### src/rtl/mips_ex_alu_muldiv.sv
// -----------------------------------------------------------------------------
// mips_ex_alu_muldiv
//   Iterative multiply/divide unit sitting beside the EX-stage ALU. Executes
//   MULT/MULTU/DIV/DIVU at one bit per cycle and owns the architectural HI/LO
//   registers, which MTHI/MTLO write directly and MFHI/MFLO read directly.
//
//   Request handshake: a request is accepted on a rising edge where
//   muldiv_req_valid & muldiv_req_ready are both high and muldiv_flush is low.
//   muldiv_req_ready is high only in IDLE; requests presented while busy are
//   ignored, so EX must hold the request (stall) until ready is seen.
//
// Ports
//   clk, rst            clock (rising edge), asynchronous active-high reset
//   muldiv_req_valid    request present this cycle
//   muldiv_req_ready    unit idle, request accepted when valid & ready
//   muldiv_op1/op2      rs / rt operands
//   muldiv_mult..mtlo   one-hot-ish op select, priority mult>multu>div>divu>mthi>mtlo
//   muldiv_flush        abort any in-flight op; HI/LO untouched
//   muldiv_busy         FSM not in IDLE
//   muldiv_done         one-cycle pulse after HI/LO are written by a mul/div
//   muldiv_hi/lo        HI / LO registers
// -----------------------------------------------------------------------------
module mips_ex_alu_muldiv #(
   parameter  int DATA_WIDTH = 32,
   localparam int CNT_WIDTH  = $clog2(DATA_WIDTH) + 1
) (
   input  logic                  clk,
   input  logic                  rst,
   input  logic                  muldiv_req_valid,
   output logic                  muldiv_req_ready,
   input  logic [DATA_WIDTH-1:0] muldiv_op1,
   input  logic [DATA_WIDTH-1:0] muldiv_op2,
   input  logic                  muldiv_mult,
   input  logic                  muldiv_multu,
   input  logic                  muldiv_div,
   input  logic                  muldiv_divu,
   input  logic                  muldiv_mthi,
   input  logic                  muldiv_mtlo,
   input  logic                  muldiv_flush,
   output logic                  muldiv_busy,
   output logic                  muldiv_done,
   output logic [DATA_WIDTH-1:0] muldiv_hi,
   output logic [DATA_WIDTH-1:0] muldiv_lo
);

   localparam int W = DATA_WIDTH;

   typedef enum logic [1:0] {
      ST_IDLE = 2'd0,
      ST_CALC = 2'd1,
      ST_FIX  = 2'd2
   } state_t;

   state_t               state_q, state_d;
   logic [CNT_WIDTH-1:0] cnt_q, cnt_d;
   logic [2*W-1:0]       acc_q, acc_d;     // product, or {remainder, quotient}
   logic [W-1:0]         a_q, a_d;         // multiplicand magnitude / divisor magnitude
   logic [W-1:0]         b_q, b_d;         // multiplier (shifts right) / dividend (shifts left)
   logic                 is_div_q, is_div_d;
   logic                 neg_q, neg_d;     // negate product / quotient in FIX
   logic                 rem_neg_q, rem_neg_d;
   logic                 div_zero_q, div_zero_d;
   logic [W-1:0]         hi_q, hi_d;
   logic [W-1:0]         lo_q, lo_d;
   logic                 done_q, done_d;

   // ---------------- op decode (fixed priority) ----------------
   logic sel_mult, sel_multu, sel_div, sel_divu, sel_mthi, sel_mtlo;
   logic sel_signed, sel_start, sel_is_div;
   logic accept;

   assign sel_mult   = muldiv_mult;
   assign sel_multu  = ~muldiv_mult & muldiv_multu;
   assign sel_div    = ~muldiv_mult & ~muldiv_multu & muldiv_div;
   assign sel_divu   = ~muldiv_mult & ~muldiv_multu & ~muldiv_div & muldiv_divu;
   assign sel_mthi   = ~muldiv_mult & ~muldiv_multu & ~muldiv_div & ~muldiv_divu & muldiv_mthi;
   assign sel_mtlo   = ~muldiv_mult & ~muldiv_multu & ~muldiv_div & ~muldiv_divu &
                       ~muldiv_mthi & muldiv_mtlo;
   assign sel_signed = sel_mult | sel_div;
   assign sel_is_div = sel_div | sel_divu;
   assign sel_start  = sel_mult | sel_multu | sel_div | sel_divu;

   // Flush wins over a same-cycle accept.
   assign accept = muldiv_req_valid & (state_q == ST_IDLE) & ~muldiv_flush;

   // Operand magnitudes. -2^(W-1) negates to itself, which read as unsigned
   // is exactly the magnitude 2^(W-1), so W bits suffice here.
   logic          op1_neg, op2_neg;
   logic [W-1:0]  op1_mag, op2_mag;

   assign op1_neg = sel_signed & muldiv_op1[W-1];
   assign op2_neg = sel_signed & muldiv_op2[W-1];
   assign op1_mag = op1_neg ? (~muldiv_op1 + 1'b1) : muldiv_op1;
   assign op2_mag = op2_neg ? (~muldiv_op2 + 1'b1) : muldiv_op2;

   // ---------------- iteration datapath ----------------
   // Multiply: add multiplicand into the upper half when the multiplier LSB is
   // set, then shift the W+1 bit sum (with carry) and the lower half right.
   logic [W:0]     mul_sum;
   logic [2*W-1:0] mul_acc_next;

   assign mul_sum      = {1'b0, acc_q[2*W-1:W]} + (b_q[0] ? {1'b0, a_q} : '0);
   assign mul_acc_next = {mul_sum, acc_q[W-1:1]};

   // Divide: shift the next dividend bit into the partial remainder (W+1 bits
   // wide so it never overflows), subtract the divisor when it fits.
   logic [W:0]     div_shift;
   logic           div_ge;
   logic [W-1:0]   div_diff;
   logic [W-1:0]   div_rem;
   logic [2*W-1:0] div_acc_next;

   assign div_shift    = {acc_q[2*W-1:W], b_q[W-1]};
   assign div_ge       = div_shift >= {1'b0, a_q};
   // When div_ge holds the true difference is below the divisor, so the low
   // W bits are exact.
   assign div_diff     = div_shift[W-1:0] - a_q;
   assign div_rem      = div_ge ? div_diff : div_shift[W-1:0];
   assign div_acc_next = {div_rem, acc_q[W-2:0], div_ge};

   // ---------------- sign fix-up ----------------
   logic [2*W-1:0] fix_prod;
   logic [W-1:0]   fix_quo;
   logic [W-1:0]   fix_rem;

   assign fix_prod = neg_q ? (~acc_q + 1'b1) : acc_q;
   // Divide by zero leaves |op1| as remainder, so HI = op1 falls out naturally;
   // only the quotient is forced to all ones.
   assign fix_quo  = div_zero_q ? '1 :
                     (neg_q ? (~acc_q[W-1:0] + 1'b1) : acc_q[W-1:0]);
   assign fix_rem  = rem_neg_q ? (~acc_q[2*W-1:W] + 1'b1) : acc_q[2*W-1:W];

   // ---------------- next state ----------------
   always_comb begin
      state_d    = state_q;
      cnt_d      = cnt_q;
      acc_d      = acc_q;
      a_d        = a_q;
      b_d        = b_q;
      is_div_d   = is_div_q;
      neg_d      = neg_q;
      rem_neg_d  = rem_neg_q;
      div_zero_d = div_zero_q;
      hi_d       = hi_q;
      lo_d       = lo_q;
      done_d     = 1'b0;

      if (muldiv_flush) begin
         state_d = ST_IDLE;
      end else begin
         unique case (state_q)
            ST_IDLE: begin
               if (accept) begin
                  if (sel_start) begin
                     state_d    = ST_CALC;
                     cnt_d      = '0;
                     acc_d      = '0;
                     is_div_d   = sel_is_div;
                     neg_d      = op1_neg ^ op2_neg;
                     rem_neg_d  = op1_neg;
                     div_zero_d = (muldiv_op2 == '0);
                     if (sel_is_div) begin
                        a_d = op2_mag;
                        b_d = op1_mag;
                     end else begin
                        a_d = op1_mag;
                        b_d = op2_mag;
                     end
                  end else if (sel_mthi) begin
                     hi_d = muldiv_op1;
                  end else if (sel_mtlo) begin
                     lo_d = muldiv_op1;
                  end
               end
            end
            ST_CALC: begin
               cnt_d = cnt_q + 1'b1;
               if (is_div_q) begin
                  acc_d = div_acc_next;
                  b_d   = b_q << 1;
               end else begin
                  acc_d = mul_acc_next;
                  b_d   = b_q >> 1;
               end
               if (cnt_q == CNT_WIDTH'(W - 1)) begin
                  state_d = ST_FIX;
               end
            end
            ST_FIX: begin
               state_d = ST_IDLE;
               done_d  = 1'b1;
               if (is_div_q) begin
                  hi_d = fix_rem;
                  lo_d = fix_quo;
               end else begin
                  hi_d = fix_prod[2*W-1:W];
                  lo_d = fix_prod[W-1:0];
               end
            end
            default: begin
               state_d = ST_IDLE;
            end
         endcase
      end
   end

   // ---------------- registers ----------------
   always_ff @(posedge clk or posedge rst) begin
      if (rst) begin
         state_q    <= ST_IDLE;
         cnt_q      <= '0;
         acc_q      <= '0;
         a_q        <= '0;
         b_q        <= '0;
         is_div_q   <= 1'b0;
         neg_q      <= 1'b0;
         rem_neg_q  <= 1'b0;
         div_zero_q <= 1'b0;
         hi_q       <= '0;
         lo_q       <= '0;
         done_q     <= 1'b0;
      end else begin
         state_q    <= state_d;
         cnt_q      <= cnt_d;
         acc_q      <= acc_d;
         a_q        <= a_d;
         b_q        <= b_d;
         is_div_q   <= is_div_d;
         neg_q      <= neg_d;
         rem_neg_q  <= rem_neg_d;
         div_zero_q <= div_zero_d;
         hi_q       <= hi_d;
         lo_q       <= lo_d;
         done_q     <= done_d;
      end
   end

   assign muldiv_req_ready = (state_q == ST_IDLE);
   assign muldiv_busy      = (state_q != ST_IDLE);
   assign muldiv_done      = done_q;
   assign muldiv_hi        = hi_q;
   assign muldiv_lo        = lo_q;

endmodule

### config.mk
export PLATFORM = ihp-sg13g2
export DESIGN_NAME = mips_ex_alu_muldiv
export DESIGN_NICKNAME = d
export VERILOG_FILES = /design/src/rtl/mips_ex_alu_muldiv.sv
export SDC_FILE = /design/constraint.sdc
export NUM_CORES = 1
export LEC_CHECK = 0
export ABC_CLOCK_PERIOD_IN_PS = 3920
export BUFFER_PORTS_ARGS = -buffer_cell sg13g2_buf_2
export CAP_MARGIN = 20
export CORE_AREA = 22 22 252 278
export CTS_CLUSTER_DIAMETER = 200
export DETAILED_ROUTE_END_ITERATION = 6
export DIE_AREA = 0 0 274 300
export HOLD_SLACK_MARGIN = 0.12
export PLACE_DENSITY = 0.73
export SYNTH_ARGS = -nofsm -noshare
export SYNTH_HDL_FRONTEND = slang
export SYNTH_SLANG_ARGS = --single-unit
export TNS_END_PERCENT = 100
### constraint.sdc
create_clock -name clk -period 3.92 [get_ports clk]
set_clock_uncertainty 0.1 [all_clocks]
set_input_delay 0 -clock clk [delete_from_list [all_inputs] [get_ports clk]]
set_output_delay 0 -clock clk [all_outputs]
set_load 0.1 [all_outputs]
==> results of run 1 <==
[logic make-up (layout without fill, tap and decap cells)]
logic type | count (synthesis) | count (layout)
DFF | 205 | 205
and+or+nand+nor | 823 | 823
AOI/OAI and AO/OA | 625 | 625
muxes | 82 | 82
buffers and inverters | 426 | 637
xor gates and xnor gates | 254 | 254
[flip-flops by register name (all words and copies together), names as in the netlist]
register	cells
a_q	32
muldiv_hi	32
acc_q	64
b_q	32
muldiv_lo	32
muldiv_done	1
cnt_q	6
state_q	2
rem_neg_q	1
div_zero_q	1
neg_q	1
is_div_q	1
[layer usage]
| metal | share of wire | up-vias |
|---|---|---|
| Metal3 | 0.43 | 1049 |
| Metal5 | 0.0011 | - |
| Metal1 | - | 8677 |
| Metal4 | 0.092 | 17 |
| Metal2 | 0.48 | 8500 |
[synthesized netlist by cell type]
cell	number
a21o_1	42
a21oi_1	190
a221oi_1	47
a22oi_1	90
and2_1	56
and2_2	1
and3_1	7
and4_1	4
buf_1	245
buf_16	1
buf_2	30
buf_4	15
buf_8	9
dfrbpq_1	205
inv_1	126
mux2_1	82
nand2_1	260
nand2b_1	41
nand3_1	62
nand3b_1	10
nand4_1	15
nor2_1	194
nor2_2	1
nor2b_1	43
nor2b_2	1
nor3_1	71
nor3_2	2
nor4_1	17
nor4_2	6
o21ai_1	256
or2_1	18
or2_2	2
or3_1	4
or4_1	8
xnor2_1	184
xor2_1	70
[power breakdown]
group	total, mW	switching, mW	internal [mW]
Sequential	3.48	0.238	3.24
Clock	1.79	0.649	1.14
Combinational	2.83	1.76	1.07
[timing repair]
action | CTS | global route
endpoints found under the hold margin | 150 | 0
gates resized for setup | 0 | 1
endpoints found under the setup margin | 0 | 1
hold buffers | 100 | 0
setup buffers | 0 | 0
[layout make-up]
type | count | area (sq um) | area share
Multi-Input combinational cell | 1784 | 18360 | 0.5228
Clock buffer | 34 | 1412 | 0.04018
Timing Repair Buffer | 477 | 4625 | 0.1317
Inverter | 126 | 685.8 | 0.01952
Sequential cell | 205 | 10040 | 0.2859
[metrics by stage]
stage | power [mW] | utilization | instance area (sq um)
final | 8.095 | 0.6033 | 35130
after global routing | 8.430 | 0.6033 | 35130
after CTS | 8.024 | 0.6032 | 35130
after detailed placement | 6.158 | 0.5509 | 32080
after global placement | 6.095 | 0.5509 | 32080
after floorplan | 5.631 | - | 31610
[worst max-delay path by stage]
| stage | from | end | cells after the start |
|---|---|---|---|
| after global placement | acc_q[1] | muldiv_hi[31] | 15 |
| after detailed placement | a_q[0] | acc_q[57] | 16 |
| after CTS | muldiv_op1[2] | a_q[31] | 18 |
| after floorplan | rst | a_q[0] | 1 |
| after global routing | muldiv_op1[1] | a_q[31] | 18 |
| final | muldiv_op2[0] | a_q[27] | 17 |
[tightest hold or removal path, cell delays in order]
cell and delay (ns):
buf_2 0.08, xor2_1 0.13, nand2_1 0.05, nand3_1 0.11
o21ai_1 0.06, mux2_1 0.09
==> impl_metrics.toml, run 1 <==
[run_status]
outcome = "complete, no violations"

[timing]
period_share = 0.9409
rsz0062_at_grt = "false"
fmax_mhz = 271.1
slew_viol_final = 0
finalWorstSetupSlack_ns = 0.2316
final-hold-violation-count = 0
fin_hold_ws_ns = 0.1636
tns_ns = 0
maxSlewHeadroom = 0.7900
post-route-min-period_ns = 3.688
drv_fanout = 0
finalSetupViolations = 0
tightest_slew_ns = 0.5265

[route]
first_iter_violations = 1630
wl_metal4_mm = 7.465
wl_metal2_mm = 38.88
postRouteWirelength_mm = 81.02
drc = 0
via_per_inst = 6.947
dr_wl_metal3_mm = 34.58
wire_per_inst_um = 30.85
num_vias = 18240
postRouteAntennaNets = 0
drt_pre_antenna_iters = 5

[yosys]
netlist_area_sq_um = 31610
synthMuxAreaShare = 0.04707
yosysSeqAreaShare = 0.3177
synth_comb_area_leader = "simple AND/OR/NAND/NOR gates"
synth_top_area_share = 0.3177
avgSynthCellArea_sq_um = 13.09
synth_cell_type_count = 36
yosys.area_share.simple = 0.2197
ys_warn_count = 1
synth_area_leader_cell = "dfrbpq_1"
synth_xor_xnor_area_share = 0.1166
syn-num-nets = 2489
synth-seq-cells = 205
synth_area_leaders = "dfrbpq_1, xnor2_1, o21ai_1"
syn-instance-count = 2415
synth-compound-area-share = 0.1973

[global_routing]
grt-ovfl-total = 0
grtUsagemetal3 = 0.1888
busiest_layer = "Metal2"
grtUsagemetal2 = 0.3174
grt.total_usage = 0.1257
grt_max_degree = 9
grt_pass1_vias = 17110
metal4_usage = 0.01270
antenna_found_initial = 0
grt_pass1_wl_mm = 122.0

[clock_tree]
cts_made_buffers = 31
root_buffer = "buf_8"
cts_tree = "done"
cts_num_sinks = 205
h-tree-depth = 2
clkTransAtPathRegs_ns = 0.03
clk_path_buf_depth = 3
clock_latency_ns = 0.32

[layout]
final_cells = 2626
mostFrequentLayoutCell = "nand2_1"
nFillCells = 3079
nets = 2699
antenna_cells = 0
drive_above_1_share = 0.07197
area_delta_synth_final_pct = 11.12
final_cell_mix = "nand2_1, o21ai_1, buf_1, dfrbpq_1, nor2_1"

[hold_path]
holdCritStartpoint = "muldiv_op2[14]"
hold_path_class = "input port to flop"
hold_path_end = "b_q[14]"
hold_depth = 6

[placed_design]
io_buffers = 140
place_congestion = 0.5403
dp_hpwl_mm = 64.13
dpl.cell_count = 2492
dp_slack_ns = 0.7129

[worst_setup_path]
r2r-start = "acc_q[33]"
crit_family = "simple AND/OR/NAND/NOR gates"
worstSetupEndpointType = "flop"
crit_type = "input port to flop"
rr_worst_depth = 17
r2r_end = "acc_q[57]"
path_common_cell = "dlygate4sd3_1"
path_buf_inv = 5
slowest_delay_ns = 0.42
cp_cell_sequence = "dlygate4sd3_1 -> buf_2 -> nor4_2 -> nand4_1 -> nor4_2 -> nand4_1 -> nor3_2 -> nand3b_1 -> or4_1 -> or2_2 -> nand2_1 -> xor2_1 -> dlygate4sd3_1 -> nand2_1 -> a22oi_1 -> dlygate4sd3_1 -> inv_1"
crit_path_start_kind = "input port"
rrSetupSlack_ns = 0.64
crit_slowest_cell = "dlygate4sd3_1"
crit_required_ns = 4.02
critPathMaxFanout = 6
cp.arrival_ns = 3.79

[power_and_ir_drop]
power.leakage_nw = 1662
powerDensity_nw_per_um2 = 230.5
ir_worst_vdd_v = 0.006041

[floorplan]
die-width_um = 274
coreArea_sq_um = 58230
fp.dieArea_sq_um = 82200
rows = 67
ios = 141
start_util = 0.5429
nWellTaps = 0
die_h_um = 300

[run]
drv_cap = 0
No activity file was read; power rests on OpenSTA's default activity.
==> inputs of run 2 (changes only) <==
--- a/config.mk
+++ b/config.mk
@@ -13,7 +13,7 @@
 export DETAILED_ROUTE_END_ITERATION = 6
 export DIE_AREA = 0 0 274 300
 export HOLD_SLACK_MARGIN = 0.12
-export PLACE_DENSITY = 0.73
+export PLACE_DENSITY = 0.78
 export SYNTH_ARGS = -nofsm -noshare
 export SYNTH_HDL_FRONTEND = slang
 export SYNTH_SLANG_ARGS = --single-unit
==> impl_metrics.toml, run 2 (synthesis results as in run 1) <==
[layout]
largest_reg_flops = 64
finalCoreUtilization = 0.6045
finalInstanceArea_sq_um = 35200
area_delta_synth_final_pct = 11.34
nets = 2707
regMostFlops = "acc_q"
final_cell_mix = "nand2_1, o21ai_1, buf_1, dfrbpq_1, nor2_1"
drive_above_1_share = 0.07175
antenna_cells = 0
mostFrequentLayoutCell = "nand2_1"

[floorplan]
die-width_um = 274
coreArea_sq_um = 58230
ios = 141
rows = 67
start_util = 0.5429
fp.dieArea_sq_um = 82200
nWellTaps = 0
die_h_um = 300

[timing]
maxSlewHeadroom = 0.7663
fmax_mhz = 261.4
rsz0062_at_grt = "false"
tns_ns = 0
finalWorstSetupSlack_ns = 0.09515
post-route-min-period_ns = 3.825
tightest_slew_ns = 0.5860
drv_fanout = 0
final-hold-violation-count = 0
slew_viol_final = 0
period_share = 0.9757
finalSetupViolations = 0

[power_and_ir_drop]
power.switching_mw = 2.646
p_int_mw = 5.451
ir_worst_vdd_v = 0.009038
sw_frac_of_total = 0.3268
p_clk_frac = 0.221
combPwrFrac = 0.351
seqPwrFrac = 0.428
powerDensity_nw_per_um2 = 230.1
power.leakage_nw = 1664

[global_routing]
antenna_found_initial = 0
metal4_usage = 0.01910
grt_pass1_vias = 17280
grt_max_degree = 9
grt-ovfl-total = 0
grt.total_usage = 0.1253
grt_pass1_wl_mm = 121.9
grtUsagemetal3 = 0.1828
busiest_layer = "Metal2"
grtUsagemetal2 = 0.3170

[worst_setup_path]
critPathMaxFanout = 6
cp_cell_sequence = "dlygate4sd3_1 -> buf_2 -> nor4_2 -> nand4_1 -> nor4_2 -> nand4_1 -> nor3_1 -> and2_1 -> and3_1 -> nor2b_1 -> nand3_1 -> nor3_1 -> nor2b_1 -> o21ai_1 -> dlygate4sd3_1 -> mux2_1 -> dlygate4sd3_1 -> o21ai_1"
path_common_cell = "dlygate4sd3_1"
crit_type = "input port to flop"
crit_required_ns = 4.00
cp.arrival_ns = 3.90
crit_path_start_kind = "input port"
worstSetupEndpointType = "flop"
slowest_delay_ns = 0.43
crit_slowest_cell = "dlygate4sd3_1"
rrSetupSlack_ns = 0.39

[clock_tree]
clk_path_buf_depth = 3
cts.repair.resized = 0
clkTransAtPathRegs_ns = 0.03
cts_tree = "done"
clock_latency_ns = 0.31
cts_made_buffers = 31
cts_num_sinks = 205
h-tree-depth = 2
root_buffer = "buf_8"

[route]
via_per_inst = 6.951
drt_pre_antenna_iters = 5
wire_per_inst_um = 30.78
num_vias = 18310
postRouteAntennaNets = 0
first_iter_violations = 1677
postRouteWirelength_mm = 81.07
drc = 0

[hold_path]
hold_path_class = "input port to flop"

[placed_design]
dp_slack_ns = 0.5568
io_buffers = 140
place_area_sq_um = 32120
place_congestion = 0.5751
dp_hpwl_mm = 63.31

[run_status]
outcome = "complete, no violations"

[run]
drv_cap = 0
## run 2: changes by cell type in the layout (fill, tap and decap cells not counted), sizes merged
cell / delta
buf: +7
dlygate4sd3: +1
## run 2: power groups by stage
stage / clock network, mW / registers [mW] / logic [mW]
detailed placement: 0 / 3.48 / 2.67
floorplan: 0 / 3.55 / 2.08
finish: 1.79 / 3.47 / 2.84
global route: 1.85 / 3.50 / 3.07
CTS: 1.78 / 3.46 / 2.77
global placement: 0 / 3.47 / 2.61
## run 2: layout make-up
type	count	area (sq um)
clock buffers	34	1412
fillers	3017	23030
inverters	126	685.8
multi-input cells	1784	18360
flip-flops and latches	205	10040
repair buffers	485	4699
## run 2: repair_timing
item,in CTS,in global routing
setup endpoints to repair,0,2
hold buffers,101,0
setup buffers,0,2
endpoints found under the hold margin,142,0
## run 2: final timing paths
check,depth (start not counted),start,end
hold reg to reg,2,muldiv_hi[15],muldiv_hi[15]
setup reg to reg,16,a_q[0],acc_q[55]
max in group asynchronous,7,rst,muldiv_hi[25]
setup / recovery,18,muldiv_op1[2],b_q[31]
min in group asynchronous,3,rst,acc_q[26]
hold / removal,6,muldiv_multu,b_q[18]
## run 2: metal layers
layer	wire length, um	share of wire
Metal3	33660	0.42
Metal5	94	0.0012
Metal4	8717	0.11
Metal2	38600	0.48
## run 2: worst max-delay path, delay by kind of cell
kind	cells	cell delay [ns]
AND/OR/NAND/NOR	11	2.34
buffers and inverters	4	1.30
AO/OA/AOI/OAI	2	0.15
multiplexers	1	0.12
## run 2: stage by stage
step           power (mW)  std cells  hold slack (ns)
2_1_floorplan       5.631       2415          0.03251
3_3_place_gp        6.078       2497           0.1494
3_5_place_dp        6.150       2497           0.1429
4_1_cts             8.011       2632           0.1211
5_1_grt             8.415       2634           0.1607
6_report            8.099       2634           0.1551
==> inputs of run 3 (changes only) <==
--- a/config.mk
+++ b/config.mk
@@ -5,15 +5,15 @@
 export SDC_FILE = /design/constraint.sdc
 export NUM_CORES = 1
 export LEC_CHECK = 0
-export ABC_CLOCK_PERIOD_IN_PS = 3920
+export ABC_CLOCK_PERIOD_IN_PS = 4900
 export BUFFER_PORTS_ARGS = -buffer_cell sg13g2_buf_2
 export CAP_MARGIN = 20
 export CORE_AREA = 22 22 252 278
-export CTS_CLUSTER_DIAMETER = 200
+export CTS_CLUSTER_DIAMETER = 60
 export DETAILED_ROUTE_END_ITERATION = 6
 export DIE_AREA = 0 0 274 300
 export HOLD_SLACK_MARGIN = 0.12
-export PLACE_DENSITY = 0.78
+export PLACE_DENSITY = 0.75
 export SYNTH_ARGS = -nofsm -noshare
 export SYNTH_HDL_FRONTEND = slang
 export SYNTH_SLANG_ARGS = --single-unit
==> constraint.sdc (replaced) <==
create_clock -name clk -period 4.9 [get_ports clk]
set_clock_uncertainty 0.1 [all_clocks]
set_input_delay 0 -clock clk [delete_from_list [all_inputs] [get_ports clk]]
set_output_delay 0 -clock clk [all_outputs]
set_load 0.1 [all_outputs]
==> impl_metrics.toml, run 3 (synthesis results as in run 1) <==
[placed_design]
place_congestion = 0.5531
place_area_sq_um = 32040
io_buffers = 140
dpl.cell_count = 2487
dp_hpwl_mm = 62.74

[clock_tree]
cts_made_buffers = 41
h-tree-depth = 3
cts_tree = "done"
cts_num_sinks = 205
root_buffer = "buf_8"
clk_path_buf_depth = 3
cts.repair.resized = 0
clkTransAtPathRegs_ns = 0.03
clock_latency_ns = 0.30

[worst_setup_path]
crit_required_ns = 4.97
cp_cell_sequence = "dlygate4sd3_1 -> buf_2 -> nor4_2 -> nand4_1 -> nor4_2 -> nand4_1 -> nor3_2 -> nand3b_1 -> or4_1 -> or2_2 -> nor2_2 -> nand3_1 -> nor2_1 -> o21ai_1 -> dlygate4sd3_1 -> mux2_1 -> dlygate4sd3_1 -> o21ai_1"
crit_slowest_cell = "dlygate4sd3_1"
crit_path_start_kind = "input port"
worstSetupEndpointType = "flop"
slowest_delay_ns = 0.42
path_common_cell = "dlygate4sd3_1"
crit_type = "input port to flop"
cp.arrival_ns = 4.03
rrSetupSlack_ns = 1.44
critPathMaxFanout = 6

[global_routing]
antenna_found_initial = 0
grt_pass1_wl_mm = 121.4
grt.total_usage = 0.1244
grt-ovfl-total = 0
grt_max_degree = 9
grt_pass1_vias = 17350

[power_and_ir_drop]
combPwrFrac = 0.329
power.leakage_nw = 1642
power.switching_mw = 2.154
sw_frac_of_total = 0.3161
ir_worst_vdd_v = 0.006029
powerDensity_nw_per_um2 = 191.3
p_clk_frac = 0.263
seqPwrFrac = 0.408
p_int_mw = 4.658

[layout]
final_cell_mix = "nand2_1, o21ai_1, buf_1, dfrbpq_1, nor2_1"
area_delta_synth_final_pct = 12.69
nets = 2705
largest_reg_flops = 64
drive_above_1_share = 0.07902
regMostFlops = "acc_q"
mostFrequentLayoutCell = "nand2_1"
final_cells = 2645
finalInstanceArea_sq_um = 35630
antenna_cells = 0

[route]
drc = 0
first_iter_violations = 1515
postRouteAntennaNets = 0
postRouteWirelength_mm = 79.80
num_vias = 18390
wire_per_inst_um = 30.17
drt_pre_antenna_iters = 4
via_per_inst = 6.951

[floorplan]
die_h_um = 300
start_util = 0.5429
ios = 141
coreArea_sq_um = 58230
fp.dieArea_sq_um = 82200
nWellTaps = 0
die-width_um = 274
rows = 67

[timing]
fmax_mhz = 252.6
period_share = 0.8080
slew_viol_final = 0
final-hold-violation-count = 0
tns_ns = 0
drv_fanout = 0
tightest_slew_ns = 0.5726
rsz0062_at_grt = "false"
finalSetupViolations = 0
post-route-min-period_ns = 3.959
maxSlewHeadroom = 0.7716

[run_status]
outcome = "complete, no violations"

[run]
drv_cap = 0

[hold_path]
hold_path_class = "flop to flop"
-- run 3: changes by cell type in the layout (fill, tap and decap cells not counted), sizes merged --
cell	delta
inv	+10
buf	+1
-- run 3: through the flow --
step	worst slack [ns]	utilization	total power, mW	hold slack, ns
after floorplan	1.118	-	4.505	0.03251
after global placement	1.654	0.5503	4.848	0.1306
after detailed placement	1.543	0.5503	4.901	0.1359
after CTS	1.099	0.6118	6.761	0.1626
after global routing	0.7400	0.6118	7.081	0.1951
final	0.9408	0.6118	6.814	0.1786
-- run 3: metal layers --
layer | vias to the layer above | global-route usage | routed length [um] | part of all wire
Metal1 | 8692 | - | - | -
Metal2 | 8587 | 0.3188 | 38380 | 0.48
Metal3 | 1093 | 0.1827 | 33520 | 0.42
Metal4 | 13 | 0.01354 | 7834 | 0.098
Metal5 | - | 0 | 59 | 0.00074
-- run 3: layout make-up --
cell class | instances | area (sq um)
fill | 3042 | 22600
clock inverter | 10 | 85.28
clock buffer | 47 | 1849
sequential | 205 | 10040
timing repair buffer | 473 | 4603
inverter | 126 | 685.8
multi-input combinational | 1784 | 18360
-- run 3: final timing paths --
| path | startpoint | endpoint | depth (start not counted) |
|---|---|---|---|
| max | muldiv_op2[0] | a_q[31] | 18 |
| min | muldiv_hi[16] | muldiv_hi[16] | 2 |
| max reg2reg | acc_q[1] | muldiv_hi[31] | 14 |
| min reg2reg | muldiv_hi[16] | muldiv_hi[16] | 2 |
| max in group asynchronous | rst | acc_q[37] | 9 |
| min in group asynchronous | rst | acc_q[23] | 3 |
-- run 3: power groups by stage --
stage / clock network, mW / logic [mW] / registers (mW)
after floorplan: 0 / 1.67 / 2.84
after global placement: 0 / 2.06 / 2.78
after detailed placement: 0 / 2.11 / 2.79
after CTS: 1.79 / 2.19 / 2.77
after global routing: 1.86 / 2.42 / 2.80
final: 1.79 / 2.24 / 2.78
-- run 3: what timing repair did --
| item | in CTS | in global routing |
|---|---|---|
| endpoints found under the hold margin | 136 | 0 |
| setup buffers | 0 | 0 |
| endpoints found under the setup margin | 0 | 0 |
| hold buffers | 101 | 0 |
-- run 3: worst max-delay path: cells and delay by family --
| kind | cells | cell delay [ns] |
|---|---|---|
| buffers and inverters | 4 | 1.33 |
| AND/OR/NAND/NOR | 11 | 2.42 |
| multiplexers | 1 | 0.12 |
| AO/OA/AOI/OAI | 2 | 0.14 |
